===== config.mk =====
export PLATFORM = ihp-sg13g2
export DESIGN_NAME = pc_seq
export DESIGN_NICKNAME = d
export VERILOG_FILES = /design/src/rtl/pc_seq_pkg.sv /design/src/rtl/pc_seq_br_cmp.sv /design/src/rtl/pc_seq.sv
export SDC_FILE = /design/constraint.sdc
export NUM_CORES = 1
export LEC_CHECK = 0
export BUFFER_PORTS_ARGS = -buffer_cell sg13g2_buf_2
export CAP_MARGIN = 20
export CORE_ASPECT_RATIO = 0.6
export CORE_MARGIN = 20
export CORE_UTILIZATION = 40
export DETAILED_ROUTE_END_ITERATION = 10
export PLACE_DENSITY_LB_ADDON = 0.05
export SLEW_MARGIN = 20
export SYNTH_ARGS = -nofsm -noshare
export SYNTH_HDL_FRONTEND = slang
export SYNTH_SLANG_ARGS = --single-unit
export TNS_END_PERCENT = 1

===== constraint.sdc =====
create_clock -name clk -period 4.6 [get_ports clk]
set_input_delay 0.92 -clock clk [delete_from_list [all_inputs] [get_ports clk]]
set_output_delay 0.92 -clock clk [all_outputs]
set_load 0.02 [all_outputs]

===== src/rtl/pc_seq_pkg.sv =====
// pc_seq_pkg -- shared encodings for the PC sequencer.
//   br_op_e : control-transfer kinds as decoded in ID (9-15 unused, act as none)
//   state_e : sequencer FSM states
//   RESET_PC_DEF / EXC_VEC_DEF : default boot and exception entry addresses
package pc_seq_pkg;

  typedef enum logic [3:0] {
    OP_NONE = 4'd0,
    OP_BEQ  = 4'd1,
    OP_BNE  = 4'd2,
    OP_BGTZ = 4'd3,
    OP_BLEZ = 4'd4,
    OP_BLTZ = 4'd5,
    OP_BGEZ = 4'd6,
    OP_J    = 4'd7,
    OP_JR   = 4'd8
  } br_op_e;

  typedef enum logic [1:0] {
    ST_BOOT = 2'd0,
    ST_RUN  = 2'd1,
    ST_TRAP = 2'd2
  } state_e;

  localparam logic [31:0] RESET_PC_DEF = 32'h0000_3000;
  localparam logic [31:0] EXC_VEC_DEF  = 32'h0000_4180;

endpackage


===== src/rtl/pc_seq_br_cmp.sv =====
// br_cmp -- combinational branch condition evaluator.
//   rs_val, rt_val : forwarded operands, compared as signed CMP_W values
//   br_op          : transfer kind; j/jr are always taken, unknown ops never
//   taken          : condition holds (caller qualifies with br_valid)
module br_cmp
  import pc_seq_pkg::*;
#(
  parameter int CMP_W = 32
) (
  input  logic [CMP_W-1:0] rs_val,
  input  logic [CMP_W-1:0] rt_val,
  input  logic [3:0]       br_op,
  output logic             taken
);

  // Compares against zero reduce to sign bit / zero test.
  logic rs_neg, rs_zero;
  assign rs_neg  = rs_val[CMP_W-1];
  assign rs_zero = ~|rs_val;

  always_comb begin
    taken = 1'b0;
    case (br_op)
      OP_BEQ:  taken = (rs_val == rt_val);
      OP_BNE:  taken = (rs_val != rt_val);
      OP_BGTZ: taken = !rs_neg && !rs_zero;
      OP_BLEZ: taken = rs_neg || rs_zero;
      OP_BLTZ: taken = rs_neg;
      OP_BGEZ: taken = !rs_neg;
      OP_J,
      OP_JR:   taken = 1'b1;
      default: taken = 1'b0;
    endcase
  end

endmodule


===== src/rtl/pc_seq.sv =====
// pc_seq -- fetch PC sequencer with MIPS-style delay slot.
//   clk, reset(async, active-low)
//   stall                 : hold pc; a taken transfer is parked in a pending slot
//   br_valid/br_op/br_pc  : ID-stage transfer; imm26 gives jump index / offset
//   rs_val, rt_val        : forwarded operands for compare and jr target
//   exc_req, eret         : exception entry / return
//   pc, fetch_valid       : fetch address and its validity
//   link                  : br_pc+8 (combinational)
//   redirect              : next pc is not pc+4 (combinational, 0 while stalled)
//   epc, bd               : saved exception PC and delay-slot flag
// Optional feature: define PC_SEQ_EPC_EN for epc/bd capture and eret.
// Assumes ADDR_W > 28 and CMP_W >= ADDR_W.
module pc_seq
  import pc_seq_pkg::*;
#(
  parameter int                ADDR_W   = 32,
  parameter int                CMP_W    = 32,
  parameter logic [ADDR_W-1:0] RESET_PC = ADDR_W'(RESET_PC_DEF),
  parameter logic [ADDR_W-1:0] EXC_VEC  = ADDR_W'(EXC_VEC_DEF)
) (
  input  logic              clk,
  input  logic              reset,
  input  logic              stall,
  input  logic              br_valid,
  input  logic [3:0]        br_op,
  input  logic [ADDR_W-1:0] br_pc,
  input  logic [25:0]       imm26,
  input  logic [CMP_W-1:0]  rs_val,
  input  logic [CMP_W-1:0]  rt_val,
  input  logic              exc_req,
  input  logic              eret,
  output logic [ADDR_W-1:0] pc,
  output logic              fetch_valid,
  output logic [ADDR_W-1:0] link,
  output logic              redirect,
  output logic [ADDR_W-1:0] epc,
  output logic              bd
);

  state_e            state;
  logic              pend_v;
  logic [ADDR_W-1:0] pend_t;
  logic              cmp_taken, taken, eret_en;
  logic [ADDR_W-1:0] pc_inc, br_seq, br_off, tgt, npc, epc_cur;

  br_cmp #(.CMP_W(CMP_W)) u_cmp (
    .rs_val (rs_val),
    .rt_val (rt_val),
    .br_op  (br_op),
    .taken  (cmp_taken)
  );

  assign taken  = br_valid && cmp_taken;
  assign pc_inc = pc + ADDR_W'(4);
  assign br_seq = br_pc + ADDR_W'(4);
  assign br_off = {{(ADDR_W-18){imm26[15]}}, imm26[15:0], 2'b00};
  assign link   = br_pc + ADDR_W'(8);

  always_comb begin
    tgt = br_seq + br_off;
    case (br_op)
      OP_J:    tgt = {br_seq[ADDR_W-1:28], imm26, 2'b00};
      OP_JR:   tgt = rs_val[ADDR_W-1:0];
      default: tgt = br_seq + br_off;
    endcase
  end

  // BOOT and TRAP always step sequentially; only RUN applies the priority chain.
  always_comb begin
    npc = pc_inc;
    if (state == ST_RUN) begin
      if (exc_req)     npc = EXC_VEC;
      else if (eret_en) npc = epc_cur;
      else if (stall)  npc = pc;
      else if (pend_v) npc = pend_t;
      else if (taken)  npc = tgt;
    end
  end

  assign redirect = !stall && (npc != pc_inc);

  always_ff @(posedge clk or negedge reset) begin
    if (!reset) begin
      state       <= ST_BOOT;
      pc          <= RESET_PC;
      fetch_valid <= 1'b0;
      pend_v      <= 1'b0;
      pend_t      <= '0;
    end else begin
      pc <= npc;
      case (state)
        ST_BOOT: begin
          state       <= ST_RUN;
          fetch_valid <= 1'b1;
        end
        ST_TRAP: state <= ST_RUN;
        ST_RUN: begin
          if (exc_req) begin
            state  <= ST_TRAP;
            pend_v <= 1'b0;
          end else if (eret_en) begin
            // pending target survives an eret
          end else if (stall) begin
            // latest taken transfer wins the single pending slot
            if (taken) begin
              pend_v <= 1'b1;
              pend_t <= tgt;
            end
          end else if (pend_v) begin
            pend_v <= 1'b0;
          end
        end
        default: state <= ST_BOOT;
      endcase
    end
  end

`ifdef PC_SEQ_EPC_EN
  logic [ADDR_W-1:0] epc_q;
  logic              bd_q;

  always_ff @(posedge clk or negedge reset) begin
    if (!reset) begin
      epc_q <= '0;
      bd_q  <= 1'b0;
    end else if (state == ST_RUN && exc_req) begin
      epc_q <= br_valid ? br_pc : pc;
      bd_q  <= br_valid;
    end
  end

  assign eret_en = eret;
  assign epc_cur = epc_q;
  assign epc     = epc_q;
  assign bd      = bd_q;
`else
  logic unused_eret;
  assign unused_eret = eret;
  assign eret_en     = 1'b0;
  assign epc_cur     = '0;
  assign epc         = '0;
  assign bd          = 1'b0;
`endif

endmodule


==> reports/metrics.yaml, run 1 <==
yosysSeqAreaShare_pct: 15.1
drive_above_1_share_pct: 14.8
fin_cells: 2502
synth_cells: 1948
fin_ws_ns: -0.128
place_ws_ns: -0.456
vias: 16062
p_leak_nw: 1740
avgSynthCellArea_um2: 11.3
nWellTaps: 0
post-route-period-util_pct: 103
worstPathRequired_ns: 3.68
n_antenna_cell: 0
syn2layout_area_growth_pct: 24.5
cts_root_buf: "buf_16"
yosysUniqueCellTypes: 37
drv_fanout: 1
grt.overflow.total: 0
viasPerCell: 6.42
grt_pass1_wl_um: 119000
p_int_mw: 2.38
power_frac_seq_pct: 32.1
start_util_pct: 41.0
finalPower_mw: 3.96
yosys-top-cells-count: "buf_1 (206), o21ai_1 (189), nand2_1 (172)"
critPathKind: "in2out"
grt_max_degree: 17
syn_area_um2: 22100
synth_top_area_share_pct: 15.1
placed_cells: 2433
cts_tree: "built"
pwr-share-comb_pct: 48.3
grtUsageTotal_pct: 13.7
dpl_cell_area_um2: 25900
p_switching_mw: 1.57
dieArea_um2: 76200
route.detailed.drc: 0
hold_class: "reg2reg"
cts_buffer_depth: 2
crit_path_end_kind: "primary output"
layout_min_cycle_time_ns: 4.73
nets: 2624
slew_headroom_pct: 79.3
ctsHoldBuffers: 0
yosysTopAreaCell: "dfrbpq_1"
irDropWorstVdd_uv: 5440
rsz0062_at_grt: "yes"
final_cell_area_um2: 27500
outcome: "complete, but fails checks"
io_pins: 231
hold_depth: 1
die_w_um: 343
dr.pass1.iters: 4
clkTransAtPathRegs_ns: 0.02
wirelength_um: 81500
antenna_found_initial: 0
switching_share_pct: 39.8
core_area_um2: 53800
reg2regPathDepth: 8
dp_hpwl_um: 70000
finalCoreUtilization_pct: 51.1
dieHeight_um: 222
cts-buffers-inserted: 17
gp_congestion: 0.553
postRouteAntennaNets: 0
p_per_area_nw_per_um2: 144
wl_per_cell_um: 32.6
cts.htree.levels: 4
fillers: 3474
synth_area_leaders: "dfrbpq_1 (15%), o21ai_1 (7.8%), xnor2_1 (7.4%), buf_1 (6.8%), nand2_1 (5.7%)"
drt_iter0_markers: 1092
violations: "max-fanout violations, negative setup slack"
crit_path_start_kind: "input port"
hold_viol: 0
clkLatencyLatePin_ns: 0.23
worst_pin_slew_ns: 0.520
maxCapViolCount: 0
fin_skew_ns: 0.0226
ys.warnings.count: 1
arrival_ns: 3.81
slew_violations: 0
yosys_most_used_dff: "dfrbpq_1"
multi_input_area_um2: 16000
cts.sinks: 68
p_clk_share_pct: 19.6
fmax_mhz: 212
critPathMaxFanout: 2
rows: 47
ys_ff_latch: 68
synthMostInstantiatedCell: "buf_1"
port_buffers: 196
setup_violations: 1
grt_pass1_vias: 16174
final-seq-area_um2: 3330
-- worst max-delay path, cell delays in order --
cell and delay (ns):
buf_2 0.07, nor4_2 0.16, nand4_1 0.25, buf_8 0.15, o21ai_1 0.09, nand4_1 0.16, a221oi_1 0.19, buf_2 0.14
buf_8 0.09, nor3_2 0.05, a221oi_1 0.17, buf_2 0.14, nand4_1 0.14, or4_1 0.25, nor4_2 0.11, nand4_1 0.16
nor4_2 0.13, buf_2 0.14, nand4_1 0.11, and2_2 0.13, buf_8 0.08
-- placed cells by master (no fill, tap or decap), types with 68 or more instances in the layout --
cell type	n
buf_1	477
buf_2	261
o21ai_1	189
nand2_1	169
nor2_1	159
xnor2_1	113
a21oi_1	104
inv_1	96
nand3_1	89
nor3_1	71
dfrbpq_1	68
-- per-stage QoR --
step	hold WS, ns	TNS [ns]
after floorplan	0.260	0
after global placement	0.267	-0.317
after detailed placement	0.271	-0.456
after CTS	0.272	0
after global routing	0.288	-0.286
final	0.279	-0.128
-- logic make-up (layout without fill, tap and decap cells) --
family	after synthesis	after routing	synth area share (%)
flip-flops	68	68	15.1
multiplexers	52	52	4.27
buffers and inverters	372	894	13.6
AND/OR/NAND/NOR	864	864	36.7
AO/OA/AOI/OAI	447	447	20.8
other	1	33	0.0329
XOR/XNOR	144	144	9.47
-- registers in the layout, summed over array words and instances (netlist names) --
signal	count
pc	32
fetch_valid	1
pend_t	32
pend_v	1
state	2
-- routing by layer --
| metal | vias to the layer above | wire length, µm | GRT usage, % |
|---|---|---|---|
| Metal5 | - | 263 | 0.103 |
| Metal4 | 17 | 3620 | 0.187 |
| Metal3 | 688 | 43900 | 26.8 |
| Metal2 | 7459 | 33800 | 27.5 |
| Metal1 | 7898 | - | - |
-- power by group through the flow --
| stage | sequential (mW) | combinational [mW] | clock, mW |
|---|---|---|---|
| 2_1_floorplan | 1.24 | 1.13 | 0 |
| 3_3_place_gp | 1.27 | 1.80 | 0 |
| 3_5_place_dp | 1.27 | 1.82 | 0 |
| 4_1_cts | 1.27 | 1.87 | 0.784 |
| 5_1_grt | 1.29 | 2.07 | 0.817 |
| 6_report | 1.27 | 1.91 | 0.774 |
-- area by class of cell --
type	instances	area share, %
Sequential cell	68	12.1
Clock inverter	12	0.238
Inverter	84	1.66
Timing Repair Buffer	781	24.3
Multi-Input combinational cell	1507	58.0
Clock buffer	17	2.80
Tie cell	33	0.871
-- worst paths after layout --
check | start | to | slack [ns]
worst max-delay path | rs_val[21] | redirect | -0.13
worst min-delay path | state[1]$_DFFE_PN0P_ | fetch_valid$_DFFE_PN0P_ | 0.28
worst max register to register | pc[9]$_DFF_PN0_ | pc[23]$_DFF_PN0_ | 2.27
worst min register to register | state[1]$_DFFE_PN0P_ | fetch_valid$_DFFE_PN0P_ | 0.28
max in group asynchronous | reset | pc[2]$_DFF_PN0_ | 2.76
min in group asynchronous | reset | pc[27]$_DFF_PN0_ | 1.09
-- what timing repair did --
item                       CTS  global route
setup endpoints to repair    1             1
setup buffers               39             1
pin swaps                   54            12
gates resized for setup     58             7
cloned                       0             0
No activity file was read; power rests on OpenSTA's default activity.
==> run 2: changes to the inputs <==
Settings changed: CORE_MARGIN 20 to default, RECOVER_POWER from default to 50.
==> run 2 against run 1 <==
  * The flow still finishes with violations (max-fanout violations, negative setup slack)
  * Clock power is 0.8% higher
  * Core utilization rose by 0.051 points
  * Critical path depth unchanged
  * First-iteration DRC count rose by 17%
  * Combinational power is 2% lower
  * Critical path type unchanged
  * Critical endpoint unchanged
==> reports/metrics.yaml, run 2 (same netlist as run 1, synthesis figures left out) <==
drive_above_1_share_pct: 13.1
io_pins: 231
crit_path_end_kind: "primary output"
dieArea_um2: 73400
min-delay-start: "fetch_valid$_DFFE_PN0P_"
p_leak_nw: 1740
nets: 2639
dp_hpwl_um: 69400
final_cell_mix: "buf_1 (528), buf_2 (225), o21ai_1 (189)"
setup_violations: 1
grt_max_degree: 17
final_cell_area_um2: 27500
clkTransAtPathRegs_ns: 0.02
wl_per_cell_um: 32.3
grt_pass1_wl_um: 118000
crit_family: "simple AND/OR/NAND/NOR gates"
hold_ws_ns: 0.279
n_antenna_cell: 0
cts-buffers-inserted: 17
path_buf_inv: 8
gp_congestion: 0.562
rows: 47
ctsHoldBuffers: 0
crit_path_start_kind: "input port"
hold_depth: 2
finalCoreUtilization_pct: 51.1
max_stage_delay_ns: 0.26
cts_root_buf: "buf_16"
post-route-period-util_pct: 104
core_area_um2: 53800
maxCapViolCount: 0
outcome: "complete, but fails checks"
critPathKind: "in2out"
violations: "max-fanout violations, negative setup slack"
reg2regPathDepth: 10
irDropWorstVdd_uv: 5280
dr.pass1.iters: 5
clkLatencyLatePin_ns: 0.22
cp_slowest_cell: "nand4_1"
grt_pass1_vias: 16114
wirelength_um: 81300
drt_iter0_markers: 1281
r2r_start: "pc[7]$_DFF_PN0_"
start_util_pct: 41.0
antenna_found_initial: 0
worstPathRequired_ns: 3.68
worst_pin_slew_ns: 0.598
critPathMaxFanout: 7
cts.sinks: 68
slew_headroom_pct: 76.1
port_buffers: 196
grt.overflow.total: 0
syn2layout_area_growth_pct: 24.6
slew_violations: 0
hold_class: "reg2reg"
route.detailed.drc: 0
viasPerCell: 6.41
hold_viol: 0
dpl_cell_area_um2: 26000
fin_tns_setup_ns: -0.170
vias: 16131
fin_skew_ns: 0.00860
final_common_cell: "buf_1"
p_per_area_nw_per_um2: 142
r2r_end: "pc[31]$_DFF_PN0_"
hold_end: "fetch_valid$_DFFE_PN0P_"
fmax_mhz: 210
postRouteAntennaNets: 0
cts_buffer_depth: 2
cts_tree: "built"
grtUsageTotal_pct: 14.0
arrival_ns: 3.85
reg2reg_slack_ns: 2.29
crit_chain: "buf_2 -> nor4_1 -> nand4_1 -> buf_8 -> o21ai_1 -> nand4_1 -> a221oi_1 -> buf_1 -> buf_1 -> buf_1 -> buf_1 -> buf_1 -> nor2_1 -> o21ai_1 -> o21ai_1 -> a221oi_1 -> nand4_1 -> nor4_2 -> nand4_1 -> and2_2 -> buf_8"
worst_path_most_repeated_cell: "buf_1"
dieHeight_um: 217
cts.htree.levels: 4
drv_fanout: 1
layout_min_cycle_time_ns: 4.77
rsz0062_at_grt: "yes"
fin_ws_ns: -0.170
nWellTaps: 0
reg_top3: "pc x32, pend_t x32, state x2"
die_w_um: 338
==> run 2: final cells by class <==
| type | count | area [µm²] |
|---|---|---|
| fillers | 3439 | 26300 |
| multi-input cells | 1507 | 15900 |
| repair buffers | 796 | 6760 |
| flip-flops and latches | 68 | 3330 |
| clock buffers | 17 | 771 |
| inverters | 84 | 457 |
| tie cells | 33 | 240 |
| clock inverters | 12 | 65.3 |
==> run 2: power by group <==
part | internal [mW] | switching [mW]
combinational | 0.702 | 1.17
sequential | 1.11 | 0.145
clock | 0.540 | 0.238
total | 2.36 | 1.56
==> run 2: per-stage QoR <==
| stage | setup slack [ns] | power, mW | std cells |
|---|---|---|---|
| detailed placement | -0.471 | 3.08 | 2447 |
| global route | -0.349 | 4.11 | 2517 |
| CTS | -0.109 | 3.90 | 2507 |
| floorplan | 0.187 | 2.37 | 1980 |
| global placement | -0.429 | 3.05 | 2447 |
| finish | -0.170 | 3.91 | 2517 |
==> run 2: per-layer routing <==
layer | global-route usage (%) | wire length [µm] | share of wire (%)
Metal5 | 0.249 | 512 | 0.63
Metal3 | 27.4 | 43300 | 53
Metal4 | 0.291 | 3720 | 4.6
Metal2 | 27.8 | 33700 | 41
==> run 2: worst max-delay path by stage <==
stage	to	depth (start not counted)	slack (ns)	from
2_1_floorplan	redirect	19	0.19	br_pc[2]
5_1_grt	redirect	24	-0.35	br_pc[3]
3_3_place_gp	redirect	19	-0.43	br_pc[2]
4_1_cts	redirect	21	-0.11	br_pc[3]
3_5_place_dp	redirect	21	-0.47	rs_val[24]
6_report	redirect	21	-0.17	rs_val[22]
==> run 2: repair_timing <==
item                                    in CTS  in global routing
endpoints found under the hold margin        0                  0
endpoints found under the setup margin       1                  1
setup buffers                               34                 10
resized for setup                           44                 15
cloned                                       0                  0
pin swaps                                   44                 24
==> run 2: worst reg2reg max path: stages, from the launching register on <==
cell	delay (ns)
dfrbpq_1	0.25
and4_1	0.22
nand4_1	0.51
buf_1	0.19
nor4_2	0.32
xnor2_1	0.15
buf_1	0.11
mux2_1	0.12
o21ai_1	0.09
nand2_1	0.07
o21ai_1	0.10
==> run 3: changes to the inputs <==
Settings changed: ABC_AREA from default to 1, CTS_CLUSTER_DIAMETER from default to 40.
==> run 3 against run 2 <==
  * The flow finishes with violations (negative setup slack)
  * Final cell count down 24%
  * Largest power group unchanged
  * Count of clock-buffer cells in the layout increased by 8
  * Critical path type unchanged
  * Sequential share of layout area rose by 4.9 points
  * Critical endpoint unchanged
==> reports/metrics.yaml, run 3 <==
outcome: "complete, but fails checks"
violations: "negative setup slack"
syn_area_um2: 14500
critPathKind: "in2out"
grt_max_degree: 9
hold_depth: 1
layout_min_cycle_time_ns: 4.99
grtUsageTotal_pct: 10.5
dieHeight_um: 182
ys.warnings.count: 1
crit_path_end_kind: "primary output"
route.detailed.drc: 0
slew_headroom_pct: 86.1
post-route-period-util_pct: 108
avgSynthCellArea_um2: 10.8
syn2layout_area_growth_pct: 35.7
p_leak_nw: 1040
setup_violations: 1
reg_top3: "pc x32, pend_t x32, state x2"
yosysSeqAreaShare_pct: 23.0
grt_pass1_wl_um: 64600
cts_tree: "built"
cts-buffers-inserted: 25
dp_hpwl_um: 35500
arrival_ns: 4.07
fin_ws_ns: -0.387
postRouteAntennaNets: 0
fin_skew_ns: 0.00721
cp_slowest_cell: "nor4_2"
fin_cells: 1901
slew_violations: 0
drv_fanout: 0
viasPerCell: 5.16
placed_cells: 1856
cts.htree.levels: 4
wl_per_cell_um: 21.8
nets: 2031
gp_congestion: 0.500
drive_above_1_share_pct: 16.9
place_ws_ns: -0.566
synth_area_leaders: "dfrbpq_1 (23%), nand2_1 (16%), a21oi_1 (7.6%), xnor2_1 (6.7%), nor2_1 (6.3%)"
vias: 9804
clkLatencyLatePin_ns: 0.28
worstPathRequired_ns: 3.68
r2r_start: "pc[4]$_DFF_PN0_"
p_per_area_nw_per_um2: 170
hold_end: "fetch_valid$_DFFE_PN0P_"
ys_ff_latch: 68
irDropWorstVdd_uv: 11900
start_util_pct: 41.1
yosys-top-cells-count: "nand2_1 (312), inv_1 (146), nor2_1 (125)"
min-delay-start: "state[1]$_DFFE_PN0P_"
rsz0062_at_grt: "yes"
cts_root_buf: "buf_8"
reg2regPathDepth: 36
r2r_end: "pc[31]$_DFF_PN0_"
fmax_mhz: 201
cts.sinks: 68
dieArea_um2: 51100
die_w_um: 280
final_cell_mix: "buf_1 (406), nand2_1 (281), buf_2 (180)"
busiest_layer: "Metal2"
synthMostInstantiatedCell: "nand2_1"
synth_cells: 1333
wirelength_um: 41500
cts_buffer_depth: 3
port_buffers: 196
hold_class: "reg2reg"
io_pins: 231
ctsHoldBuffers: 0
yosys_most_used_dff: "dfrbpq_1"
crit_path_start_kind: "input port"
use_metal2_pct: 25.4
yosysTopAreaCell: "dfrbpq_1"
nWellTaps: 0
grt_use_metal3_pct: 17.3
grt.overflow.total: 0
rows: 38
max_stage_delay_ns: 0.16
grt_pass1_vias: 10010
n_antenna_cell: 0
final_common_cell: "buf_1"
dr.pass1.iters: 4
critPathMaxFanout: 5
antenna_found_initial: 0
drt_iter0_markers: 383
fin_tns_setup_ns: -0.387
core_area_um2: 35200
yosysUniqueCellTypes: 35
hold_viol: 0
synth_top_area_share_pct: 23.0
reg2reg_slack_ns: 1.11
worst_path_most_repeated_cell: "nand2_2"
worst_pin_slew_ns: 0.349
maxCapViolCount: 0
gr-usage-metal4_pct: 0
clkTransAtPathRegs_ns: 0.02
==> run 3: cell types whose count changed in the layout (fill, tap and decap cells not counted), sizes merged, moves of 46 or more <==
cell    before  now
buf        813  617
nand2      173  329
o21ai      189   71
inv         96  159
nor3        78   20
a221oi      59    4
nand4       61    6
mux2        52    5
xnor2      113   67
==> run 3: timing repair <==
action,4_1_cts,5_1_grt
setup buffers,4,12
pin swaps,13,24
endpoints found under the setup margin,1,1
resized for setup,19,46
==> run 3: worst max path at each step <==
stage,cells past startpoint,start,endpoint,slack (ns)
2_1_floorplan,37,br_pc[3],redirect,-0.05
3_3_place_gp,43,rs_val[30],redirect,-0.52
3_5_place_dp,43,rs_val[30],redirect,-0.57
4_1_cts,41,br_pc[4],redirect,-0.40
5_1_grt,39,br_pc[4],redirect,-0.70
6_report,40,br_pc[4],redirect,-0.39
==> run 3: power breakdown <==
| group | switching (mW) | total [mW] | internal [mW] |
|---|---|---|---|
| clock network | 0.232 | 0.757 | 0.524 |
| registers | 0.0978 | 1.23 | 1.13 |
| logic | 0.824 | 1.35 | 0.527 |
==> run 3: kinds of logic (layout without fill, tap and decap cells) <==
| family | Yosys count | count (layout) | share of synthesized area, % |
|---|---|---|---|
| AO/OA/AOI/OAI | 250 | 250 | 16.7 |
| XOR/XNOR | 100 | 100 | 10.0 |
| buffers and inverters | 240 | 776 | 11.5 |
| flip-flops | 68 | 68 | 23.0 |
| multiplexers | 5 | 5 | 0.628 |
| other | 1 | 33 | 0.0502 |
| AND/OR/NAND/NOR | 669 | 669 | 37.9 |
==> run 3: layer usage <==
metal / vias up / wire, µm
Metal1: 5420 / -
Metal2: 4235 / 22500
Metal3: 149 / 18200
Metal4: 0 / 861
Metal5: - / 0
==> run 3: layout make-up <==
cell class              instances  area (µm²)
repair buffers                592        4680
multi-input cells            1024        9710
inverters                     155         862
fillers                      2252       15600
tie cells                      33         240
clock inverters                 4        21.8
flip-flops and latches         68        3330
clock buffers                  25         764
==> run 3: critical path: cells and delay by family <==
family | cells | cell delay (ns)
simple gates | 28 | 2.12
buf+inv | 8 | 0.58
compound gates | 3 | 0.31
xor+xnor | 1 | 0.12
==> run 3: through the flow <==
stage                     util (%)  cell area, µm²  power [mW]  hold slack, ns
after CTS                     55.2           19400        3.34           0.261
final                         55.8           19600        3.34           0.259
after floorplan                  -           14700        2.11           0.250
after global routing          55.8           19600        3.57           0.264
after global placement        52.5           18500        2.54           0.261
after detailed placement      52.5           18500        2.56           0.256
